This design was run with modified .lib files in place of the original ASAP7 PDK's. Gate delays, capacitances and power were changed (see the excerpt below), so these are not the results of the original ASAP7. The PDK's .lef, .gds and wire RC files are unchanged.

`config.mk`:
```
export PLATFORM = asap7
export DESIGN_NAME = prog_loader_flat
export DESIGN_NICKNAME = d
export VERILOG_FILES = /design/src/rtl/prog_loader_if.sv /design/src/rtl/prog_loader.sv /design/src/flat_wrapper.sv
export SDC_FILE = /design/constraint.sdc
export NUM_CORES = 1
export LEC_CHECK = 0
export ABC_AREA = 1
export BUFFER_PORTS_ARGS = -buffer_cell BUFx2_ASAP7_75t_R
export CAP_MARGIN = 20
export CORE_MARGIN = 1
export CORE_UTILIZATION = 56
export CORNER = TC
export DETAILED_ROUTE_END_ITERATION = 7
export GPL_TIMING_DRIVEN = 0
export PLACE_DENSITY = 0.89
export SETUP_SLACK_MARGIN = 10.0
export SKIP_CTS_REPAIR_TIMING = 1
export SLEW_MARGIN = 30
export SYNTH_ARGS = -nofsm -noshare
export SYNTH_HDL_FRONTEND = slang
export SYNTH_SLANG_ARGS = --single-unit
export TC_NLDM_LIB_FILES = /design/modified/asap7sc7p5t_AO_RVT_TT_nldm_211120.lib /design/modified/asap7sc7p5t_INVBUF_RVT_TT_nldm_220122.lib /design/modified/asap7sc7p5t_OA_RVT_TT_nldm_211120.lib /design/modified/asap7sc7p5t_SIMPLE_RVT_TT_nldm_211120.lib /design/modified/asap7sc7p5t_SEQ_RVT_TT_nldm_220123.lib
```
`constraint.sdc`:
```
# times in ps, capacitances in fF
create_clock -name clk -period 184 [get_ports clk]
set_input_delay 9.2 -clock clk [delete_from_list [all_inputs] [get_ports clk]]
set_output_delay 9.2 -clock clk [all_outputs]
set_load 0.5 [all_outputs]
```
`src/rtl/prog_loader_if.sv`:
```
// ---------------------------------------------------------------------------
// prog_loader_if -- board-side and program-memory-side signals of the
// switch-driven program loader, bundled as one interface.
//
// Parameters:
//   Psize : program address width (capacity 2^Psize words)
//   Isize : instruction word width
//
// Signals:
//   SW         board switches, the word to be written
//   load_btn   raw load push-button (asynchronous)
//   run_btn    raw run/load toggle push-button (asynchronous)
//   wr_en      one-cycle program-memory write strobe
//   wr_addr    program-memory write address
//   wr_data    program-memory write data
//   cpu_nReset reset to the CPU, low while loading
//   loading    high while the loader owns the program memory
//   full       every address has been written since LOAD was entered
//   checksum   running sum of written words (PROG_LOADER_CHECKSUM_EN only)
//
// Modports:
//   master : the loader (drives the write port and CPU reset)
//   slave  : the board / memory / CPU side
//
// Optional feature macro: PROG_LOADER_CHECKSUM_EN adds the checksum signal.
// ---------------------------------------------------------------------------
interface prog_loader_if #(
  parameter int Psize = 8,
  parameter int Isize = 8
);
  logic [Isize-1:0] SW;
  logic             load_btn;
  logic             run_btn;
  logic             wr_en;
  logic [Psize-1:0] wr_addr;
  logic [Isize-1:0] wr_data;
  logic             cpu_nReset;
  logic             loading;
  logic             full;
`ifdef PROG_LOADER_CHECKSUM_EN
  logic [Isize-1:0] checksum;

  modport master (
    input  SW, load_btn, run_btn,
    output wr_en, wr_addr, wr_data, cpu_nReset, loading, full, checksum
  );

  modport slave (
    output SW, load_btn, run_btn,
    input  wr_en, wr_addr, wr_data, cpu_nReset, loading, full, checksum
  );
`else
  modport master (
    input  SW, load_btn, run_btn,
    output wr_en, wr_addr, wr_data, cpu_nReset, loading, full
  );

  modport slave (
    output SW, load_btn, run_btn,
    input  wr_en, wr_addr, wr_data, cpu_nReset, loading, full
  );
`endif
endinterface

```
`src/rtl/prog_loader.sv`:
```
// ---------------------------------------------------------------------------
// prog_loader -- switch-driven program loader.
//
// While in LOAD the CPU is held in reset; each debounced press of the load
// button writes the switch word into the program memory at an
// auto-incrementing address. A debounced press of the run button releases
// the CPU (RUN); pressing it again returns to LOAD and restarts at address 0.
//
// Parameters:
//   Psize     : program address width
//   Isize     : instruction word width
//   DB_CYCLES : stable synchronized cycles needed to accept a button change
//               (>= 1)
//
// Ports:
//   clk    : system clock, rising edge
//   nReset : synchronous active-low reset
//   bus    : prog_loader_if.master -- switches, buttons, memory write port,
//            cpu_nReset, loading, full (and checksum when enabled)
//
// Optional feature macro: PROG_LOADER_CHECKSUM_EN -- when defined, a running
// modulo-2^Isize sum of all words written since the last entry to LOAD is
// driven on bus.checksum.
//
// All outputs come straight from flops; nothing combinational reaches them.
// ---------------------------------------------------------------------------
module prog_loader #(
  parameter int Psize     = 8,
  parameter int Isize     = 8,
  parameter int DB_CYCLES = 4
) (
  input  logic          clk,
  input  logic          nReset,
  prog_loader_if.master bus
);

  // The debounce counter only ever holds 0 .. DB_CYCLES-1: it clears on the
  // cycle it would have reached DB_CYCLES.
  localparam int CW = (DB_CYCLES < 2) ? 1 : $clog2(DB_CYCLES);
  localparam logic [CW-1:0]    CNT_LAST  = CW'(DB_CYCLES - 1);
  localparam logic [Psize-1:0] ADDR_LAST = '1;

  typedef enum logic {
    ST_LOAD = 1'b0,
    ST_RUN  = 1'b1
  } state_t;

  // -------------------------------------------------------------------------
  // Button conditioning: bit 0 = load, bit 1 = run.
  // -------------------------------------------------------------------------
  logic [1:0] w_btn_raw;
  logic [1:0] w_press;

  assign w_btn_raw = {bus.run_btn, bus.load_btn};

  for (genvar gi = 0; gi < 2; gi++) begin : g_btn
    logic          r_s1;
    logic          r_s2;
    logic          r_db;
    logic          r_db_q;
    logic [CW-1:0] r_cnt;

    always_ff @(posedge clk) begin
      if (!nReset) begin
        r_s1   <= 1'b0;
        r_s2   <= 1'b0;
        r_db   <= 1'b0;
        r_db_q <= 1'b0;
        r_cnt  <= '0;
      end else begin
        r_s1   <= w_btn_raw[gi];
        r_s2   <= r_s1;
        r_db_q <= r_db;
        if (r_s2 == r_db) begin
          r_cnt <= '0;
        end else if (r_cnt == CNT_LAST) begin
          r_db  <= r_s2;
          r_cnt <= '0;
        end else begin
          r_cnt <= r_cnt + 1'b1;
        end
      end
    end

    // Only a rising debounced level counts; a held button stays one press.
    assign w_press[gi] = r_db & ~r_db_q;
  end

  logic w_load_press;
  logic w_run_press;

  assign w_load_press = w_press[0];
  assign w_run_press  = w_press[1];

  // -------------------------------------------------------------------------
  // FSM: state register
  // -------------------------------------------------------------------------
  state_t r_state;
  state_t w_state_next;

  always_ff @(posedge clk) begin
    if (!nReset) begin
      r_state <= ST_LOAD;
    end else begin
      r_state <= w_state_next;
    end
  end

  // -------------------------------------------------------------------------
  // FSM: next-state logic
  // -------------------------------------------------------------------------
  always_comb begin
    w_state_next = r_state;
    case (r_state)
      ST_LOAD: if (w_run_press) w_state_next = ST_RUN;
      ST_RUN:  if (w_run_press) w_state_next = ST_LOAD;
      default: w_state_next = ST_LOAD;
    endcase
  end

  // -------------------------------------------------------------------------
  // FSM: output / datapath next values (registered below)
  // -------------------------------------------------------------------------
  logic             r_wr_en;
  logic [Psize-1:0] r_wr_addr;
  logic [Isize-1:0] r_wr_data;
  logic [Psize-1:0] r_addr;
  logic             r_full;
  logic             r_loading;
  logic             r_cpu_nreset;

  logic             w_do_write;
  logic             w_enter_load;
  logic             w_wr_en_next;
  logic [Psize-1:0] w_wr_addr_next;
  logic [Isize-1:0] w_wr_data_next;
  logic [Psize-1:0] w_addr_next;
  logic             w_full_next;
  logic             w_loading_next;
  logic             w_cpu_nreset_next;

  always_comb begin
    w_do_write        = (r_state == ST_LOAD) && w_load_press && !r_full;
    w_enter_load      = (r_state == ST_RUN) && w_run_press;
    w_wr_en_next      = w_do_write;
    w_wr_addr_next    = r_wr_addr;
    w_wr_data_next    = r_wr_data;
    w_addr_next       = r_addr;
    w_full_next       = r_full;
    w_loading_next    = (w_state_next == ST_LOAD);
    w_cpu_nreset_next = (w_state_next == ST_RUN);

    if (w_enter_load) begin
      // Fresh load session: start over at address 0.
      w_wr_addr_next = '0;
      w_addr_next    = '0;
      w_full_next    = 1'b0;
    end else if (w_do_write) begin
      w_wr_addr_next = r_addr;
      w_wr_data_next = bus.SW;
      // The last address saturates instead of wrapping; full blocks
      // further writes until the next LOAD entry.
      if (r_addr == ADDR_LAST) begin
        w_full_next = 1'b1;
      end else begin
        w_addr_next = r_addr + 1'b1;
      end
    end
  end

  always_ff @(posedge clk) begin
    if (!nReset) begin
      r_wr_en      <= 1'b0;
      r_wr_addr    <= '0;
      r_wr_data    <= '0;
      r_addr       <= '0;
      r_full       <= 1'b0;
      r_loading    <= 1'b1;
      r_cpu_nreset <= 1'b0;
    end else begin
      r_wr_en      <= w_wr_en_next;
      r_wr_addr    <= w_wr_addr_next;
      r_wr_data    <= w_wr_data_next;
      r_addr       <= w_addr_next;
      r_full       <= w_full_next;
      r_loading    <= w_loading_next;
      r_cpu_nreset <= w_cpu_nreset_next;
    end
  end

  assign bus.wr_en      = r_wr_en;
  assign bus.wr_addr    = r_wr_addr;
  assign bus.wr_data    = r_wr_data;
  assign bus.full       = r_full;
  assign bus.loading    = r_loading;
  assign bus.cpu_nReset = r_cpu_nreset;

`ifdef PROG_LOADER_CHECKSUM_EN
  // -------------------------------------------------------------------------
  // Running checksum: accumulates the word on the write port during its
  // strobe cycle, so the sum includes it from the following cycle.
  // -------------------------------------------------------------------------
  logic [Isize-1:0] r_checksum;

  always_ff @(posedge clk) begin
    if (!nReset) begin
      r_checksum <= '0;
    end else if (w_enter_load) begin
      r_checksum <= '0;
    end else if (r_wr_en) begin
      r_checksum <= r_checksum + r_wr_data;
    end
  end

  assign bus.checksum = r_checksum;
`endif

endmodule

```
`src/flat_wrapper.sv`:
```
// flat-port wrapper written by rule: the top's interface ports become plain ports
module prog_loader_flat 
#(
  parameter int Psize     = 8,
  parameter int Isize     = 8,
  parameter int DB_CYCLES = 4
)
  (clk, nReset, bus_SW, bus_load_btn, bus_run_btn, bus_wr_en, bus_wr_addr, bus_wr_data, bus_cpu_nReset, bus_loading, bus_full);
  prog_loader_if #(.Psize(Psize), .Isize(Isize)) bus_i ();
  input  logic clk;
  input  logic nReset;
  input wire logic [$bits(bus_i.SW)-1:0] bus_SW;
  input wire logic [$bits(bus_i.load_btn)-1:0] bus_load_btn;
  input wire logic [$bits(bus_i.run_btn)-1:0] bus_run_btn;
  output wire logic [$bits(bus_i.wr_en)-1:0] bus_wr_en;
  output wire logic [$bits(bus_i.wr_addr)-1:0] bus_wr_addr;
  output wire logic [$bits(bus_i.wr_data)-1:0] bus_wr_data;
  output wire logic [$bits(bus_i.cpu_nReset)-1:0] bus_cpu_nReset;
  output wire logic [$bits(bus_i.loading)-1:0] bus_loading;
  output wire logic [$bits(bus_i.full)-1:0] bus_full;
  assign bus_i.SW = bus_SW;
  assign bus_i.load_btn = bus_load_btn;
  assign bus_i.run_btn = bus_run_btn;
  assign bus_wr_en = bus_i.wr_en;
  assign bus_wr_addr = bus_i.wr_addr;
  assign bus_wr_data = bus_i.wr_data;
  assign bus_cpu_nReset = bus_i.cpu_nReset;
  assign bus_loading = bus_i.loading;
  assign bus_full = bus_i.full;
  prog_loader #(.Psize(Psize), .Isize(Isize), .DB_CYCLES(DB_CYCLES)) u_core (.clk(clk), .nReset(nReset), .bus(bus_i));
endmodule
```
`asap7_excerpts/config.mk`:
```
# Excerpt of asap7/config.mk
# The design's config.mk overrides what is set with ?=.
export DONT_USE_CELLS          = *x1p*_ASAP7* *xp*_ASAP7*
export DONT_USE_CELLS          += SDF* ICG*
export PLACE_DENSITY ?= 0.60
export MIN_ROUTING_LAYER       ?= M2
export MIN_CLK_ROUTING_LAYER   ?= M4
export MAX_ROUTING_LAYER       ?= M7
```
`asap7_excerpts/tech.lef`:
```
# Excerpt of asap7/lef/asap7_tech_1x_201209.lef
LAYER M1
  TYPE ROUTING ;
  DIRECTION VERTICAL ;
  PITCH 0.036 ;
  WIDTH 0.018 ;
END M1
LAYER M2
  TYPE ROUTING ;
  DIRECTION HORIZONTAL ;
  WIDTH 0.018 ;
  PITCH 0.045 0.036 ;
END M2
LAYER M3
  TYPE ROUTING ;
  DIRECTION VERTICAL ;
  PITCH 0.036 ;
  WIDTH 0.018 ;
END M3
LAYER M4
  TYPE ROUTING ;
  DIRECTION HORIZONTAL ;
  PITCH 0.048 ;
  WIDTH 0.024 ;
END M4
LAYER M5
  TYPE ROUTING ;
  DIRECTION VERTICAL ;
  PITCH 0.048 ;
  WIDTH 0.024 ;
END M5
LAYER M6
  TYPE ROUTING ;
  DIRECTION HORIZONTAL ;
  PITCH 0.064 ;
  WIDTH 0.032 ;
END M6
LAYER M7
  TYPE ROUTING ;
  DIRECTION VERTICAL ;
  PITCH 0.064 ;
  WIDTH 0.032 ;
  TYPE ROUTING ;
  DIRECTION VERTICAL ;
END M7
# Excerpt of asap7/lef/asap7sc7p5t_28_R_1x_220121a.lef
SITE asap7sc7p5t
  CLASS CORE ;
  SIZE 0.054 BY 0.270 ;
END asap7sc7p5t
```
`asap7_excerpts/setRC.tcl`:
```
# Excerpt of asap7/setRC.tcl
# kohm/um and fF/um, for estimates until the routed wires are extracted.
set_layer_rc -layer M2 -resistance 4.62311E-02 -capacitance 1.84542E-01
set_layer_rc -layer M3 -resistance 3.63251E-02 -capacitance 1.53955E-01
set_layer_rc -layer M4 -resistance 2.03083E-02 -capacitance 1.89434E-01
set_layer_rc -layer M5 -resistance 1.93005E-02 -capacitance 1.71593E-01
set_layer_rc -layer M6 -resistance 1.18619E-02 -capacitance 1.76146E-01
set_layer_rc -layer M7 -resistance 1.25311E-02 -capacitance 1.47030E-01
set_wire_rc -signal -resistance 3.23151E-02 -capacitance 1.73323E-01
set_wire_rc -clock -resistance 5.13971E-02 -capacitance 1.44549E-01
```
`asap7_excerpts/modified/cells.lib`:
```
/* modified .lib: these are not the original PDK's values */
/* Excerpt of the modified library that the flow read. It holds, for a selection of cell families,
   the type with the most instances after synthesis of the first run. Some cells of the worst setup
   path after layout of the first run are included. Delay tables are given for some arcs of that
   path, cut to the rows and columns near its slews and loads. Further tables are examples, with
   their first few index points only. Units and nominal conditions, the same in each file, are given
   once. Other cells, attributes and tables are omitted. */
/* /design/modified/asap7sc7p5t_AO_RVT_TT_nldm_211120.lib (modified) */
library (asap7sc7p5t_AO_RVT_TT_nldm_211120) {
  delay_model : table_lookup;
  capacitive_load_unit (1,ff);
  leakage_power_unit : "1pW";
  time_unit : "1ps";
  voltage_unit : "1V";
  input_threshold_pct_fall : 50;
  input_threshold_pct_rise : 50;
  nom_voltage : 0.7;
  output_threshold_pct_fall : 50;
  output_threshold_pct_rise : 50;
  slew_lower_threshold_pct_fall : 10;
  slew_lower_threshold_pct_rise : 10;
  slew_upper_threshold_pct_fall : 90;
  slew_upper_threshold_pct_rise : 90;
  lu_table_template (delay_template_7x7_x1) {
    variable_1 : input_net_transition;
    variable_2 : total_output_net_capacitance;
  }
  cell (AOI21x1_ASAP7_75t_R) {
    area : 0.11664;
    leakage_power () {
      value : 67.2883;
    }
    pin (Y) {
      direction : output;
      function : "(!A1 * !B) + (!A2 * !B)";
      timing () {
        related_pin : "A1";
        timing_sense : negative_unate;
        timing_type : combinational;
        cell_rise (delay_template_7x7_x1) {
          index_1 ("5, 10");
          index_2 ("0.36, 0.72, 1.44");
          values ( \
            "6.49695, 7.71196, 10.0466", \
            "7.48865, 8.69213, 11.0407" \
          );
        }
      }
    }
    pin (A1) {
      direction : input;
      capacitance : 1.02352;
    }
    pin (A2) {
      direction : input;
      capacitance : 0.886226;
    }
    pin (B) {
      direction : input;
      capacitance : 1.04362;
    }
  }
}
/* /design/modified/asap7sc7p5t_INVBUF_RVT_TT_nldm_220122.lib (modified) */
library (asap7sc7p5t_INVBUF_RVT_TT_nldm_211120) {
  lu_table_template (delay_template_7x7_x1) {
    variable_1 : input_net_transition;
    variable_2 : total_output_net_capacitance;
  }
  power_lut_template (power_template_7x7_x1) {
    variable_1 : input_transition_time;
    variable_2 : total_output_net_capacitance;
  }
  cell (BUFx3_ASAP7_75t_R) {
    area : 0.08748;
    leakage_power () {
      value : 98.2253;
    }
    pin (Y) {
      direction : output;
      function : "A";
      timing () {
        related_pin : "A";
        timing_sense : positive_unate;
        timing_type : combinational;
        cell_rise (delay_template_7x7_x1) {
          index_1 ("20, 40");
          index_2 ("5.76, 11.52, 23.04");
          values ( \
            "22.108, 28.5042, 41.1052", \
            "26.5102, 32.987, 45.5745" \
          );
        }
      }
    }
    pin (A) {
      direction : input;
      capacitance : 0.509968;
    }
  }
  cell (INVx1_ASAP7_75t_R) {
    area : 0.04374;
    leakage_power () {
      value : 27.6258;
    }
    pin (Y) {
      direction : output;
      function : "!A";
      internal_power () {
        related_pin : "A";
        rise_power (power_template_7x7_x1) {
          index_1 ("5, 10");
          index_2 ("0.72, 1.44, 2.88");
          values ( \
            "0.133734, 0.137233, 0.139597", \
            "0.127861, 0.131162, 0.132173" \
          );
        }
      }
    }
    pin (A) {
      direction : input;
      capacitance : 0.526939;
    }
  }
  cell (INVx3_ASAP7_75t_R) {
    area : 0.0729;
    pin (Y) {
      direction : output;
      function : "!A";
      timing () {
        related_pin : "A";
        timing_sense : negative_unate;
        timing_type : combinational;
        cell_rise (delay_template_7x7_x1) {
          index_1 ("10, 20");
          index_2 ("5.76, 11.52");
          values ( \
            "10.7967, 16.9827", \
            "13.8436, 19.995" \
          );
        }
      }
    }
    pin (A) {
      direction : input;
      capacitance : 1.50183;
    }
  }
}
/* /design/modified/asap7sc7p5t_OA_RVT_TT_nldm_211120.lib (modified) */
library (asap7sc7p5t_OA_RVT_TT_nldm_211120) {
  lu_table_template (delay_template_7x7_x1) {
    variable_1 : input_net_transition;
    variable_2 : total_output_net_capacitance;
  }
  power_lut_template (power_template_7x7_x1) {
    variable_1 : input_transition_time;
    variable_2 : total_output_net_capacitance;
  }
  cell (OA21x2_ASAP7_75t_R) {
    area : 0.10206;
    leakage_power () {
      value : 103.137;
    }
    pin (Y) {
      direction : output;
      function : "(A1 * B) + (A2 * B)";
      timing () {
        related_pin : "A1";
        timing_sense : positive_unate;
        timing_type : combinational;
        cell_fall (delay_template_7x7_x1) {
          index_1 ("10, 20, 40");
          index_2 ("1.44, 2.88");
          values ( \
            "15.3212, 17.4421", \
            "16.8606, 18.979", \
            "19.6657, 21.7987" \
          );
        }
      }
      internal_power () {
        related_pin : "B";
        when : "(!A1 * A2)";
        rise_power (power_template_7x7_x1) {
          index_1 ("5, 10, 20");
          index_2 ("1.44, 2.88, 5.76");
          values ( \
            "0.308938, 0.323867, 0.339014", \
            "0.302351, 0.316831, 0.332365", \
            "0.294908, 0.301612, 0.318483" \
          );
        }
      }
    }
    pin (A1) {
      direction : input;
      capacitance : 0.538043;
    }
    pin (A2) {
      direction : input;
      capacitance : 0.567344;
    }
    pin (B) {
      direction : input;
      capacitance : 0.555474;
    }
  }
}
/* /design/modified/asap7sc7p5t_SIMPLE_RVT_TT_nldm_211120.lib (modified) */
library (asap7sc7p5t_SIMPLE_RVT_TT_nldm_211120) {
  lu_table_template (delay_template_7x7_x1) {
    variable_1 : input_net_transition;
    variable_2 : total_output_net_capacitance;
  }
  cell (AND2x2_ASAP7_75t_R) {
    area : 0.08748;
    leakage_power () {
      value : 77.8887;
    }
    pin (Y) {
      direction : output;
      function : "(A * B)";
      timing () {
        related_pin : "A";
        timing_sense : positive_unate;
        timing_type : combinational;
        cell_rise (delay_template_7x7_x1) {
          index_1 ("5, 10");
          index_2 ("1.44, 2.88");
          values ( \
            "15.8935, 18.8242", \
            "16.8842, 19.8061" \
          );
        }
      }
    }
    pin (A) {
      direction : input;
      capacitance : 0.362494;
    }
    pin (B) {
      direction : input;
      capacitance : 0.394741;
    }
  }
  cell (NAND2x1_ASAP7_75t_R) {
    area : 0.08748;
    leakage_power () {
      value : 75.7255;
    }
    pin (Y) {
      direction : output;
      function : "(!A) + (!B)";
    }
    pin (A) {
      direction : input;
      capacitance : 0.792146;
    }
    pin (B) {
      direction : input;
      capacitance : 0.792265;
    }
  }
  cell (NAND2x2_ASAP7_75t_R) {
    area : 0.1458;
    pin (Y) {
      direction : output;
      function : "(!A) + (!B)";
      timing () {
        related_pin : "B";
        timing_sense : negative_unate;
        timing_type : combinational;
        cell_rise (delay_template_7x7_x1) {
          index_1 ("20, 40, 80");
          index_2 ("2.88, 5.76, 11.52");
          values ( \
            "16.0733, 21.6613, 32.6307", \
            "21.5141, 28.578, 39.9112", \
            "29.3529, 38.864, 53.2027" \
          );
        }
      }
    }
    pin (A) {
      direction : input;
      capacitance : 1.53764;
    }
    pin (B) {
      direction : input;
      capacitance : 1.63162;
    }
  }
  cell (NOR2x1_ASAP7_75t_R) {
    area : 0.08748;
    leakage_power () {
      value : 61.5471;
    }
    pin (Y) {
      direction : output;
      function : "(!A * !B)";
      timing () {
        related_pin : "B";
        timing_sense : negative_unate;
        timing_type : combinational;
        cell_fall (delay_template_7x7_x1) {
          index_1 ("20, 40, 80");
          index_2 ("0.72, 1.44, 2.88");
          values ( \
            "8.17747, 10.3839, 13.9069", \
            "10.6948, 13.7021, 18.343", \
            "14.1319, 18.1723, 24.5731" \
          );
        }
      }
    }
    pin (A) {
      direction : input;
      capacitance : 0.971319;
    }
    pin (B) {
      direction : input;
      capacitance : 0.986665;
    }
  }
  cell (NOR2x2_ASAP7_75t_R) {
    area : 0.1458;
    pin (Y) {
      direction : output;
      function : "(!A * !B)";
      timing () {
        related_pin : "A";
        timing_sense : negative_unate;
        timing_type : combinational;
        cell_fall (delay_template_7x7_x1) {
          index_1 ("10, 20, 40");
          index_2 ("2.88, 5.76");
          values ( \
            "9.03413, 12.4069", \
            "11.4982, 14.8858", \
            "15.3372, 19.5957" \
          );
        }
      }
    }
    pin (A) {
      direction : input;
      capacitance : 1.87287;
    }
    pin (B) {
      direction : input;
      capacitance : 1.98931;
    }
  }
  cell (OR3x1_ASAP7_75t_R) {
    area : 0.08748;
    leakage_power () {
      value : 69.1505;
    }
    pin (Y) {
      direction : output;
      function : "(A) + (B) + (C)";
      timing () {
        related_pin : "A";
        timing_sense : positive_unate;
        timing_type : combinational;
        cell_rise (delay_template_7x7_x1) {
          index_1 ("5, 10, 20");
          index_2 ("0.72, 1.44");
          values ( \
            "6.65235, 8.1825", \
            "7.4902, 9.01745", \
            "8.9277, 10.4587" \
          );
        }
      }
    }
    pin (A) {
      direction : input;
      capacitance : 0.473207;
    }
    pin (B) {
      direction : input;
      capacitance : 0.44245;
    }
    pin (C) {
      direction : input;
      capacitance : 0.442678;
    }
  }
  cell (XOR2x2_ASAP7_75t_R) {
    area : 0.16038;
    leakage_power () {
      value : 145.97;
    }
    pin (Y) {
      direction : output;
      function : "(A * !B) + (!A * B)";
      timing () {
        related_pin : "A";
        timing_sense : positive_unate;
        timing_type : combinational;
        when : "!B";
        cell_rise (delay_template_7x7_x1) {
          index_1 ("5, 10");
          index_2 ("1.44, 2.88");
          values ( \
            "16.1261, 18.861", \
            "16.9706, 19.7037" \
          );
        }
      }
    }
    pin (A) {
      direction : input;
      capacitance : 0.764295;
    }
    pin (B) {
      direction : input;
      capacitance : 0.806786;
    }
  }
}
/* /design/modified/asap7sc7p5t_SEQ_RVT_TT_nldm_220123.lib (modified) */
library (asap7sc7p5t_SEQ_RVT_TT_nldm_220123) {
  lu_table_template (delay_template_7x7) {
    variable_1 : input_net_transition;
    variable_2 : total_output_net_capacitance;
  }
  power_lut_template (passive_power_template_7x1) {
    variable_1 : input_transition_time;
  }
  cell (DFFHQNx1_ASAP7_75t_R) {
    area : 0.2916;
    leakage_power () {
      value : 137.842;
    }
    pin (QN) {
      direction : output;
      function : "IQN";
      timing () {
        related_pin : "CLK";
        timing_sense : non_unate;
        timing_type : rising_edge;
        cell_fall (delay_template_7x7) {
          index_1 ("20, 40");
          index_2 ("2.88, 5.76");
          values ( \
            "58.838, 70.2734", \
            "64.0155, 75.4529" \
          );
        }
      }
    }
    pin (CLK) {
      direction : input;
      capacitance : 0.394031;
      internal_power () {
        when : "(!D * !QN)";
        fall_power (passive_power_template_7x1) {
          index_1 ("5, 10, 20");
          values ( \
            "0.573837, 0.570405, 0.564506" \
          );
        }
      }
    }
    pin (D) {
      direction : input;
      capacitance : 0.463822;
    }
    ff (IQN,IQNN) {
      clocked_on : "CLK";
      next_state : "!D";
    }
  }
}
```
(results with the modified .lib)
# Word level (Yosys, flattened, before mapping)
# Cells that the tools add are included.
# totals
output_inout_bits	20
in_bits	12
word_cells	51
ff_bits	40
# op_classes
n_eq_ne	5
mux	3
bitwise_logic	11
add_sub_neg	3
reduce_logical	12
# ops
op	count
AND reduction 2 bit	5
inverter 1 bit	9
adder 8 x 1 -> 8 bit (second input constant)	1
== test 8 bit (second input constant)	1
OR reduction 3 bit	2
adder 2 x 1 -> 2 bit (second input constant)	2
== test 2 bit (second input constant)	2
logical AND 1 bit	3
bitwise AND 1 bit	2
== test 1 bit	2
two-way mux 1 bit	2
case mux 1 bit (2 select lines)	1
OR reduction 2 bit	1
logical NOT 1 bit	1

# Longest topological paths before layout
# Gate-level depths: netlist of the first run.
# depth
ltp_word	5
depth_mapped	8
depth_no_buf	8

# Least setup slack after synthesis of the first run
# No wires, ideal clock.
# synth_timing
path_kind	flip-flop to flip-flop
start	register u_core.r_full (netlist: u_core.bus.full)
end	register u_core.r_addr[6]
path_stages_with_launch	7
required_time_ps	169.9
slack_ps	33.9
synth_period_minus_slack_ps	150.1
setup_ps	14.1
path_buffers	1
arrival_ps	136.0
cell_sequence	DFFHQNx1 -> NAND2x2 -> NOR2x2 -> BUFx6f -> NAND2x1 -> NOR3x1 -> NOR2x1
# synth_between
elab_chain_len	3
# synth_rtl
element	line	text
from (decl)	prog_loader.sv:128	logic r_full;
from (signal assigned)	prog_loader.sv:185	r_full <= w_full_next;
logical NOT 1 bit	prog_loader.sv:143	w_do_write = (r_state == ST_LOAD) && w_load_press && !r_full;
logical AND 1 bit	prog_loader.sv:143	
AND reduction 2 bit (no line)	-	
to (signal assigned)	prog_loader.sv:184	r_addr <= w_addr_next;
to (decl)	prog_loader.sv:127	logic [Psize-1:0] r_addr;
# No other way between the ends.
# A chain may end at the register's enable or synchronous reset.

# Worst setup path after layout of the first run
# layout_timing
start	register u_core.r_full (netlist: u_core.bus.full)
end	register u_core.r_wr_addr[4] (netlist: u_core.bus.wr_addr[4])
# layout_between
elab_chain_len	2
# layout_rtl
element	line	text
logical NOT 1 bit	prog_loader.sv:143	
logical AND 1 bit	prog_loader.sv:143	
to (signal assigned)	prog_loader.sv:182	r_wr_addr <= w_wr_addr_next;
to (decl)	prog_loader.sv:125	logic [Psize-1:0] r_wr_addr;
# No other way between the ends.

# The excerpt's cells in the synthesized netlist of the first run
# synth_cells_by_type
cell	count	total_area_um2
DFFHQNx1	40	11.664
INVx1	34	1.487
OA21x2	21	2.143
NOR2x1	13	1.137
OR3x1	10	0.875
AOI21x1	9	1.050
NAND2x1	7	0.612
AND2x2	5	0.437
XOR2x2	4	0.642
BUFx3	3	0.262
NAND2x2	2	0.292
NOR2x2	2	0.292
INVx3	2	0.146
types not in the excerpt (9)	31	3.353
all cells	183	24.392

# Cell delays on the worst setup path of the routed design of the first run
# Loads are pin plus wire capacitance. Wire resistance can move a delay away from a plain table lookup.
# layout_path_start
path_kind	flip-flop to flip-flop
launch_clk_at_ps	39.4
# layout_path_arcs
cell	pins	edge_in_out	wire_delay_in_ps	input_slew_ps	load_cap_fF	arc_delay_ps
DFFHQNx1	CLK->QN	rise->fall	0.0	26.3	3.67	63.5
NAND2x2	B->Y	fall->rise	0.2	37.8	4.04	23.6
NOR2x2	A->Y	rise->fall	0.2	27.2	3.04	13.0
INVx3	A->Y	fall->rise	0.2	13.5	7.54	13.1
BUFx3	A->Y	rise->rise	0.9	21.7	8.37	24.6
NOR2x1	B->Y	rise->fall	0.5	25.1	0.61	8.4
OA21x2	A1->Y	fall->fall	0.0	12.3	0.49	14.3
# layout_path_end
arrival_ps	202.1
required_time_ps	222.9
slack_ps	20.9

(results with the modified .lib)
==> results of run 1 <==
-- cell usage in the layout, fill, tap and decap left out --
master	count
AND2x2	5
AND3x1	2
AO21x1	2
AOI21x1	9
BUFx2	60
BUFx3	3
BUFx4f	1
BUFx6f	1
DFFHQNx1	40
INVx1	34
INVx3	2
INVx4	1
NAND2x1	7
NAND2x2	2
NOR2x1	13
NOR2x2	2
NOR3x1	1
OA211x2	6
OA21x2	21
OA31x2	1
OAI21x1	8
OR2x2	8
OR3x1	10
XOR2x2	4
-- cells in the mapped netlist --
cell type / number
BUFx3: 3
AO21x1: 2
NAND2x1: 7
INVx3: 2
NAND2x2: 2
AOI21x1: 9
AND3x1: 2
BUFx2: 2
DFFHQNx1: 40
BUFx6f: 1
INVx1: 34
AND2x2: 5
NOR2x2: 2
NOR2x1: 13
XOR2x2: 4
OR3x1: 10
OA211x2: 6
OA21x2: 21
OR2x2: 8
OAI21x1: 8
OA31x2: 1
NOR3x1: 1
-- layer usage --
layer	GRT usage (%)	vias up	wire length, µm
M7	0	-	0
M3	12.36	79	183
M5	2.126	0	10
M2	15.04	858	165
M4	2.962	12	29
M1	-	691	-
M6	0	0	0
-- stage by stage --
| stage | util [%] | hold slack [ps] | worst slack [ps] | instances |
|---|---|---|---|---|
| final | 71.38 | 4.490 | 20.86 | 291 |
| after global routing | 71.38 | 2.701 | 13.81 | 291 |
| after CTS | 67.77 | -22.94 | 19.57 | 270 |
| after detailed placement | 66.25 | 25.40 | 24.49 | 262 |
| after global placement | 66.25 | 25.31 | 25.89 | 262 |
| after floorplan | - | 12.31 | 33.92 | 183 |
-- logic make-up (layout without fill, tap and decap cells) --
family	after synthesis	in the layout	synth area share [%]
simple gates	50	50	19.19
xor+xnor	4	4	2.630
compound gates	47	47	21.40
flops	40	40	47.82
buf+inv	42	102	8.966
-- where the power goes --
| group | internal [mW] | leakage [nW] | total (mW) | switching, mW |
|---|---|---|---|---|
| registers | 0.257 | 5.26 | 0.258 | 0.000881 |
| logic | 0.0165 | 11.5 | 0.0255 | 0.00899 |
| clock network | 0.0551 | 0.317 | 0.127 | 0.0721 |
-- worst max-delay path, cell delays in order, from the launching register on --
cell and delay, ps:
DFFHQNx1 63, NAND2x2 24, NOR2x2 13, INVx3 13, BUFx3 25, NOR2x1 8, OA21x2 14
-- sequential cells by signal (all words and copies together), names as in the netlist --
name and flops:
u_core.g_btn.r_db 2, u_core.g_btn.r_db_q 2, u_core.bus.wr_data 8, u_core.r_addr 8, u_core.bus.wr_en 1, u_core.bus.full 1, u_core.bus.loading 1, u_core.bus.wr_addr 8
u_core.r_state 1, u_core.g_btn.r_s1 2, u_core.g_btn.r_cnt 4, u_core.g_btn.r_s2 2
-- worst max-delay path by stage --
stage / start / endpoint / slack, ps / cells after the start
3_3_place_gp: u_core.bus.full / u_core.r_addr[6] / 26 / 6
6_report: u_core.bus.full / u_core.bus.wr_addr[4] / 21 / 6
5_1_grt: u_core.bus.full / u_core.bus.wr_addr[4] / 14 / 6
3_5_place_dp: u_core.bus.full / u_core.r_addr[6] / 24 / 6
2_1_floorplan: u_core.bus.full / u_core.r_addr[6] / 34 / 6
4_1_cts: u_core.bus.full / u_core.bus.wr_addr[4] / 20 / 6
-- area by class of cell --
| type | count | area, µm² | area share [%] |
|---|---|---|---|
| Clock inverter | 1 | 0.08748 | 0.2894 |
| Buffer | 6 | 0.5540 | 1.833 |
| Multi-Input combinational cell | 101 | 10.54 | 34.88 |
| Tap cell | 48 | 1.400 | 4.631 |
| Timing Repair Buffer | 52 | 3.791 | 12.54 |
| Sequential cell | 40 | 11.66 | 38.59 |
| Inverter | 36 | 1.633 | 5.403 |
| Clock buffer | 7 | 0.5540 | 1.833 |
==> impl_results.md, run 1 <==
- Setup violations, final: 0
- Min Tclk post-route: 163.1 ps
- Critical Path Sink Type: flop
- Fmax achieved: 6130 MHz
- Final ANT Viol Nets: 0
- Area growth syn-to-layout: 23.91%
- First-pass GRT wire length: 643 µm
- Part of the cycle the worst path needs: 88.66%
- Starting Density: 57.61%
- DPL Wire Length: 286.5 µm
- Post-synthesis net count: 195
- Layout Nets: 254
- Synth Instances: 183
- Rows: 24
- CTS tree: built
- Hold endpoint: u_core.bus.wr_data[4]
- Root buffer cell: BUFx2
- R2R Setup Slk: 21 ps
- Core ar.: 42.34 µm²
- Clk sink count: 40
- Max_slew headroom: 83.99%
- Synth Cell Area: 24.39 µm²
- DP Area: 28.05 µm²
- Layout cell share with drive strength beyond 1: 48.15%
- GRT Total Usage: 6.665%
- Drt initial violations: 24
- Crit path required time: 223 ps
- Post-synth top area share: 47.82%
- DRC errors left: 0
- Synth area leader: DFFHQNx1
- DR vias: 1640
- H-tree Lvls: 2
- Inserted Clock Buffers: 5
- Number of global-route vias before repair: 1482
- Average size of a mapped cell: 0.1333 µm²
- Clk Latency, worst-skew pair: 40 ps
- Chip Width: 8.599 µm
- Clock Skew: 3.501 ps
- Reg2Reg Launch Point: u_core.bus.full
- CTS clock-pin slew for the worst setup and hold paths: 26 ps
- Worst vdd ir: 4.209 mV
- Worst-Margin Slew: 51.23 ps
- Max Slew Vio Count: 0
- Via-to-Cell Ratio: 5.636
- Final hold violation count: 0
- Layout filler cell count: 217
- TNS Setup: 0 ps
- Power Dens Cells: 13580 mW/mm²
- Max Root-Sink Buffers: 2
- DIE HEIGHT: 8.599 µm
- Sequential-to-total area share from yosys stat: 47.82%
- Pwr Total: 0.4105 mW
- Cell depth of the worst hold path: 4
- Routed wire per std cell: 1.333 µm
- Worst reg2reg endpoint: u_core.bus.wr_addr[4]
- Hold_sp: bus_SW[4]
- Crit Path Max Fanout: 10
- Top post-synthesis cells by area: DFFHQNx1 48%, OA21x2 8.8%, INVx1 6.1%, NOR2x1 4.7%, AOI21x1 4.3%
- FF+latch count, synth: 40
- Port buffer count: 31
- GP Congestion: 0.4829
- Cell variety after synth: 22
- Leak: 17.07 nW
- # diodes: 0
- Worst min path class: input port to flop
- Startpoint Class: flop
- Fin area: 30.22 µm²
- Worst setup path class: flop to flop
- Die area: 73.94 µm²
- Total routed wirelength: 388 µm
- Max-cap violations: 0
- I/O pin count: 32
- Gr ovfl total: 0
- Status: finished clean
- Largest net degree at the start of global routing: 13
- RSZ-0062 raised after global routing: false
- Drt pass-1 iters: 2
- Worst path arrival time: 202 ps
- Syn. warnings: 1
- Reg2Reg Depth: 6
No activity file was read; power rests on OpenSTA's default activity.
==> inputs of run 2 (changes only) <==
==> constraint.sdc (replaced) <==
# times in ps, capacitances in fF
create_clock -name clk -period 180 [get_ports clk]
set_input_delay 9 -clock clk [delete_from_list [all_inputs] [get_ports clk]]
set_output_delay 9 -clock clk [all_outputs]
set_load 0.5 [all_outputs]
(results with the modified .lib)
==> run 2 against run 1 <==
Non-clock buffer count up 1. Register-to-register slack is essentially flat. Via count grew 0.55%. Sequential power grew 2%. First-iteration DRC count up 4.2%. Power is 2.2% higher. Clock skew increased by 0.092 ps. Worst hold slack improved by 0.28 ps. Die area did not move. Cell area is 0.29% higher. Fmax is 2.2% higher. Combinational power increased by 2%.
==> impl_results.md, run 2 (same netlist as run 1, synthesis figures left out) <==
- Root buffer cell: BUFx2
- Worst setup path class: flop to flop
- Hold_ws: 4.767 ps (+0.2770 ps)
- Chip Width: 8.599 µm (unchanged)
- Area growth syn-to-layout: 24.27%
- Startpoint Class: flop
- DIE HEIGHT: 8.599 µm (unchanged)
- Crit path required time: 213 ps (-10 ps)
- Power Dens Cells: 13840 mW/mm² (+1.9%)
- Commonest cells after routing, fill and taps aside: 60 x BUFx2, 40 x DFFHQNx1, 34 x INVx1, 21 x OA21x2, 13 x NOR2x1
- I/O pin count: 32 (unchanged)
- Most common cell after layout, fill and taps aside: BUFx2
- Post-Place Cells: 262 (unchanged)
- Total routed wirelength: 389 µm (+0.26%)
- Layout cell share with drive strength beyond 1: 48.36% (+0.21 points)
- R2R Setup Slk: 20 ps (about the same)
- Core Util, Final: 71.59% (+0.21 points)
- Reg2Reg Depth: 5 (-1)
- Slowest-stage cell, CP: DFFHQNx1
- DPL Wire Length: 286.5 µm (unchanged)
- M3 WL post-DR: 183 µm (unchanged)
- # diodes: 0 (unchanged)
- Port buffer count: 31 (unchanged)
- Combinational Power Share: 6.2% (about the same)
- Clk Latency, worst-skew pair: 40 ps (about the same)
- Dpl ws: 20.49 ps (-4.000 ps)
- Final worst slack: 20.35 ps (-0.5044 ps)
- Min Tclk post-route: 159.6 ps (-3.496 ps)
- Part of the cycle the worst path needs: 88.69% (about the same)
- H-tree Lvls: 2 (unchanged)
- Sequential share of power: 62.8% (about the same)
- Setup violations, final: 0 (unchanged)
- Critical Path Sink Type: flop
- RSZ-0062 raised after global routing: false
- Clk sink count: 40 (unchanged)
- Worst-Margin Slew: 51.23 ps (-0.007690 ps)
- Leak: 17.16 nW (+0.56%)
- Max_slew headroom: 83.99% (about the same)
- CTS tree: built
- Worst vdd ir: 4.295 mV (+2.0%)
- Sw Ratio: 19.96% (about the same)
- GRT Total Usage: 6.665% (unchanged)
- TNS Setup: 0 ps (unchanged)
- Inserted Clock Buffers: 5 (unchanged)
- Gr ovfl total: 0 (unchanged)
- Via-to-Cell Ratio: 5.647 (+0.20%)
- Fmax achieved: 6264 MHz (+2.2%)
- Largest net degree at the start of global routing: 13 (unchanged)
- NetSw: 0.08375 mW (+2.2%)
- M2 WL: 164 µm (-0.61%)
- Routed wire per std cell: 1.332 µm (about the same)
- Worst path arrival time: 192 ps (-10 ps)
- Fin area: 30.31 µm² (+0.29%)
- Clock power share: 31.0% (about the same)
- Critical-path cell list: NAND2x2 -> NOR2x2 -> INVx3 -> BUFx3 -> OA21x2
- Internal power: 0.3358 mW (+2.2%)
- Worst reg2reg endpoint: u_core.bus.wr_data[2]
- Max Slew Vio Count: 0 (unchanged)
- CP startpoint: u_core.bus.full
- Reg2Reg Launch Point: u_core.bus.full
- Worst min path class: input port to flop
- Final ANT Viol Nets: 0 (unchanged)
- Multi-input logic area: 10.54 µm² (unchanged)
- Drt initial violations: 25 (+4.2%)
- Number of global-route vias before repair: 1482 (unchanged)
- Setup crit end: u_core.bus.wr_data[2]
- CTS clock-pin slew for the worst setup and hold paths: 26 ps (about the same)
- Max Root-Sink Buffers: 2 (unchanged)
- Crit-path max cell delay: 63 ps (about the same)
- Register area: 11.66 µm² (unchanged)
- Starting Density: 57.61% (unchanged)
- M4 wire len: 31 µm (+6.9%)
- Crit Path Max Fanout: 10 (unchanged)
- Pwr Total: 0.4195 mW (+2.2%)
- Rows: 24 (unchanged)
- Die area: 73.94 µm² (unchanged)
- Max-cap violations: 0 (unchanged)
- Layout filler cell count: 214 (-1.4%)
- GP Congestion: 0.4829 (unchanged)
- Status: finished clean
- Final hold violation count: 0 (unchanged)
- First-pass GRT wire length: 643 µm (unchanged)
- Clock Skew: 3.593 ps (+0.09219 ps)
- Drt pass-1 iters: 2 (unchanged)
- Core ar.: 42.34 µm² (unchanged)
- DR vias: 1649 (+0.55%)
- DP Area: 28.05 µm² (unchanged)
- Layout Nets: 255 (+0.39%)
- Final Non-Filler Cells: 292 (+0.34%)
- DRC errors left: 0 (unchanged)
## run 2: cell types whose count changed in the layout (fill, tap and decap cells not counted), sizes merged
cell	before	now
BUF	65	66
## run 2: worst max-delay path: cells and delay by family, from the launching register on
family          cells  cell delay [ps]
simple gates        2               34
buf+inv             2               37
flops               1               63
compound gates      1               15
## run 2: worst min path at each step
stage / from / to / slack (ps) / cells after the start
2_1_floorplan: bus_SW[0] / u_core.bus.wr_data[0] / 12 / 1
3_3_place_gp: bus_SW[4] / u_core.bus.wr_data[4] / 25 / 2
3_5_place_dp: bus_SW[7] / u_core.bus.wr_data[7] / 25 / 2
4_1_cts: bus_SW[4] / u_core.bus.wr_data[4] / -23 / 2
5_1_grt: bus_run_btn / u_core.g_btn[1].r_s1 / 3 / 4
6_report: bus_SW[4] / u_core.bus.wr_data[4] / 5 / 4
## run 2: power groups by stage
stage	combinational, mW	sequential, mW	clock (mW)
5_1_grt	0.0274	0.263	0.137
6_report	0.0260	0.263	0.130
4_1_cts	0.0174	0.263	0.132
3_5_place_dp	0.0174	0.275	0
3_3_place_gp	0.0172	0.275	0
2_1_floorplan	0.0112	0.275	0
## run 2: cell type report
class                      count  share of cell area, %
sequential                    40                  38.48
multi-input combinational    101                  34.78
timing repair buffer          53                  12.79
inverter                      36                  5.387
tap                           48                  4.618
clock buffer                   7                  1.828
buffer                         6                  1.828
clock inverter                 1                 0.2886
## run 2: layer usage
metal	share of wire (%)	track usage (%)
M2	42	15.04
M3	47	12.36
M4	8.0	2.962
M5	2.3	2.126
M6	0	0
M7	0	0
==> inputs of run 3 (changes only) <==
--- a/config.mk
+++ b/config.mk
@@ -7,12 +7,10 @@
 export LEC_CHECK = 0
 export ABC_AREA = 1
 export BUFFER_PORTS_ARGS = -buffer_cell BUFx2_ASAP7_75t_R
-export CAP_MARGIN = 20
 export CORE_MARGIN = 1
 export CORE_UTILIZATION = 56
 export CORNER = TC
 export DETAILED_ROUTE_END_ITERATION = 7
-export GPL_TIMING_DRIVEN = 0
 export PLACE_DENSITY = 0.89
 export SETUP_SLACK_MARGIN = 10.0
 export SKIP_CTS_REPAIR_TIMING = 1
(results with the modified .lib)
==> run 3 against run 2 <==
Die area unchanged. Cell area barely moved. Final cell count increased by 0.34%. Utilization is essentially flat. Sequential cell count unchanged. Clock skew about the same. First-iteration DRC count up 28%. Non-clock buffer count grew 1. Critical path type unchanged.
==> impl_results.md, run 3 (same netlist as run 1, synthesis figures left out) <==
- DR vias: 1622 (-1.6%)
- Largest net degree at the start of global routing: 20 (+7)
- Worst vdd ir: 2.523 mV (-41%)
- Final Non-Filler Cells: 293 (+0.34%)
- Status: finished clean
- Cell depth of the worst hold path: 4 (unchanged)
- Number of global-route vias before repair: 1499 (+1.1%)
- Die area: 73.94 µm² (unchanged)
- Hold_sp: bus_SW[4]
- Max-cap violations: 0 (unchanged)
- Crit Path Max Fanout: 19 (+9)
- Final hold violation count: 0 (unchanged)
- DRC errors left: 0 (unchanged)
- CTS clock-pin slew for the worst setup and hold paths: 26 ps (about the same)
- Most common cell after layout, fill and taps aside: BUFx2
- Setup violations, final: 0 (unchanged)
- I/O pin count: 32 (unchanged)
- Drt initial violations: 32 (+28%)
- DPL Wire Length: 279.6 µm (-2.4%)
- # diodes: 0 (unchanged)
- R2R Setup Slk: 15 ps (-5 ps)
- Clock Skew: 3.609 ps (+0.01654 ps)
- Fmax achieved: 6061 MHz (-3.2%)
- Port buffer count: 31 (unchanged)
- Area growth syn-to-layout: 24.33% (about the same)
- Via-to-Cell Ratio: 5.536 (-2.0%)
- RSZ-0062 raised after global routing: false
- Power Dens Cells: 13390 mW/mm² (-3.3%)
- Post-Place Cells: 258 (-1.5%)
- DIE HEIGHT: 8.599 µm (unchanged)
- Worst min path class: input port to flop
- Crit path required time: 210 ps (-3 ps)
- Chip Width: 8.599 µm (unchanged)
- Rows: 24 (unchanged)
- Commonest cells after routing, fill and taps aside: 61 x BUFx2, 40 x DFFHQNx1, 34 x INVx1, 21 x OA21x2, 13 x NOR2x1
- Core ar.: 42.34 µm² (unchanged)
- Worst setup path class: flop to flop
- Part of the cycle the worst path needs: 91.66% (+3.0 points)
- Reg2Reg Depth: 6 (+1)
- Startpoint Class: flop
- Worst reg2reg endpoint: u_core.r_addr[6]
- Root buffer cell: BUFx2
- Core Util, Final: 71.63% (about the same)
- Layout Nets: 256 (+0.39%)
- DP Area: 27.73 µm² (-1.1%)
- TNS Setup: 0 ps (unchanged)
- Hold endpoint: u_core.bus.wr_data[4]
- Inserted Clock Buffers: 5 (unchanged)
- Gr ovfl total: 0 (unchanged)
- Total routed wirelength: 384 µm (-1.3%)
- Max_slew headroom: 83.62% (-0.37 points)
- First-pass GRT wire length: 628 µm (-2.3%)
- M3 WL post-DR: 189 µm (+3.3%)
- GRT Total Usage: 6.616% (-0.050 points)
- GP Congestion: 0.4900 (+1.5%)
- Worst path arrival time: 195 ps (+3 ps)
- Worst-Margin Slew: 52.42 ps (+1.195 ps)
- Drt pass-1 iters: 3 (+1)
- Clk sink count: 40 (unchanged)
- Layout cell share with drive strength beyond 1: 48.57% (+0.21 points)
- Reg2Reg Launch Point: u_core.bus.full
- Routed wire per std cell: 1.311 µm (-1.6%)
- Leak: 17.24 nW (+0.44%)
- M2 WL: 156 µm (-4.9%)
- Clk Latency, worst-skew pair: 40 ps (about the same)
- H-tree Lvls: 2 (unchanged)
- Max Slew Vio Count: 0 (unchanged)
- CTS tree: built
- Final worst slack: 15.00 ps (-5.349 ps)
- Max Root-Sink Buffers: 2 (unchanged)
- Starting Density: 57.61% (unchanged)
- Min Tclk post-route: 165.0 ps (+5.349 ps)
- Final ANT Viol Nets: 0 (unchanged)
- Dpl ws: 14.97 ps (-5.520 ps)
- Critical Path Sink Type: flop
- Fin area: 30.33 µm² (about the same)
- M4 wire len: 26 µm (-16%)
## run 3: changes by cell type in the layout (fill, tap and decap cells not counted), sizes merged
cell  previous run  this run
INV             37        38
## run 3: layout make-up
type / count / area, µm²
clock buffers: 6 / 0.4374
clock inverters: 2 / 0.1312
fillers: 209 / 12.01
inverters: 36 / 1.648
multi-input cells: 101 / 10.54
flip-flops and latches: 40 / 11.66
well taps: 48 / 1.400
repair buffers: 60 / 4.505
## run 3: worst max path at each step
stage / startpoint / end / slack [ps] / cells after the start
final: u_core.bus.full / u_core.r_addr[6] / 15 / 6
after detailed placement: u_core.bus.full / u_core.r_addr[5] / 15 / 7
after CTS: u_core.bus.full / u_core.r_addr[5] / 11 / 7
after global routing: u_core.bus.full / u_core.r_addr[6] / 8 / 6
after global placement: u_core.bus.full / u_core.r_addr[5] / 20 / 7
after floorplan: u_core.bus.full / u_core.r_addr[6] / 30 / 6
## run 3: metrics by stage
step,power [mW],hold slack (ps)
floorplan,0.2859,12.11
global placement,0.2910,25.20
detailed placement,0.2912,25.23
CTS,0.3990,-23.40
global route,0.4171,2.378
finish,0.4060,5.449
## run 3: power breakdown
part           internal, mW  total [mW]  switching [mW]
Clock                0.0452       0.117          0.0714
Combinational        0.0167      0.0258         0.00915
Sequential            0.263       0.264        0.000914
Total                 0.325       0.406          0.0815
## run 3: critical path, stage by stage, from the launching register on
cell and delay (ps):
DFFHQNx1 60, NAND2x2 23, NOR2x2 15, BUFx6f 22, NAND2x1 16, NOR3x1 11
NOR2x1 7
## run 3: metal layers
metal / up-vias / share of wire (%) / track usage (%)
M7: - / 0 / 0
M6: 0 / 0 / 0
M5: 0 / 3.1 / 3.563
M4: 15 / 6.8 / 2.304
M3: 51 / 49 / 12.62
M2: 861 / 41 / 13.84
M1: 695 / - / -
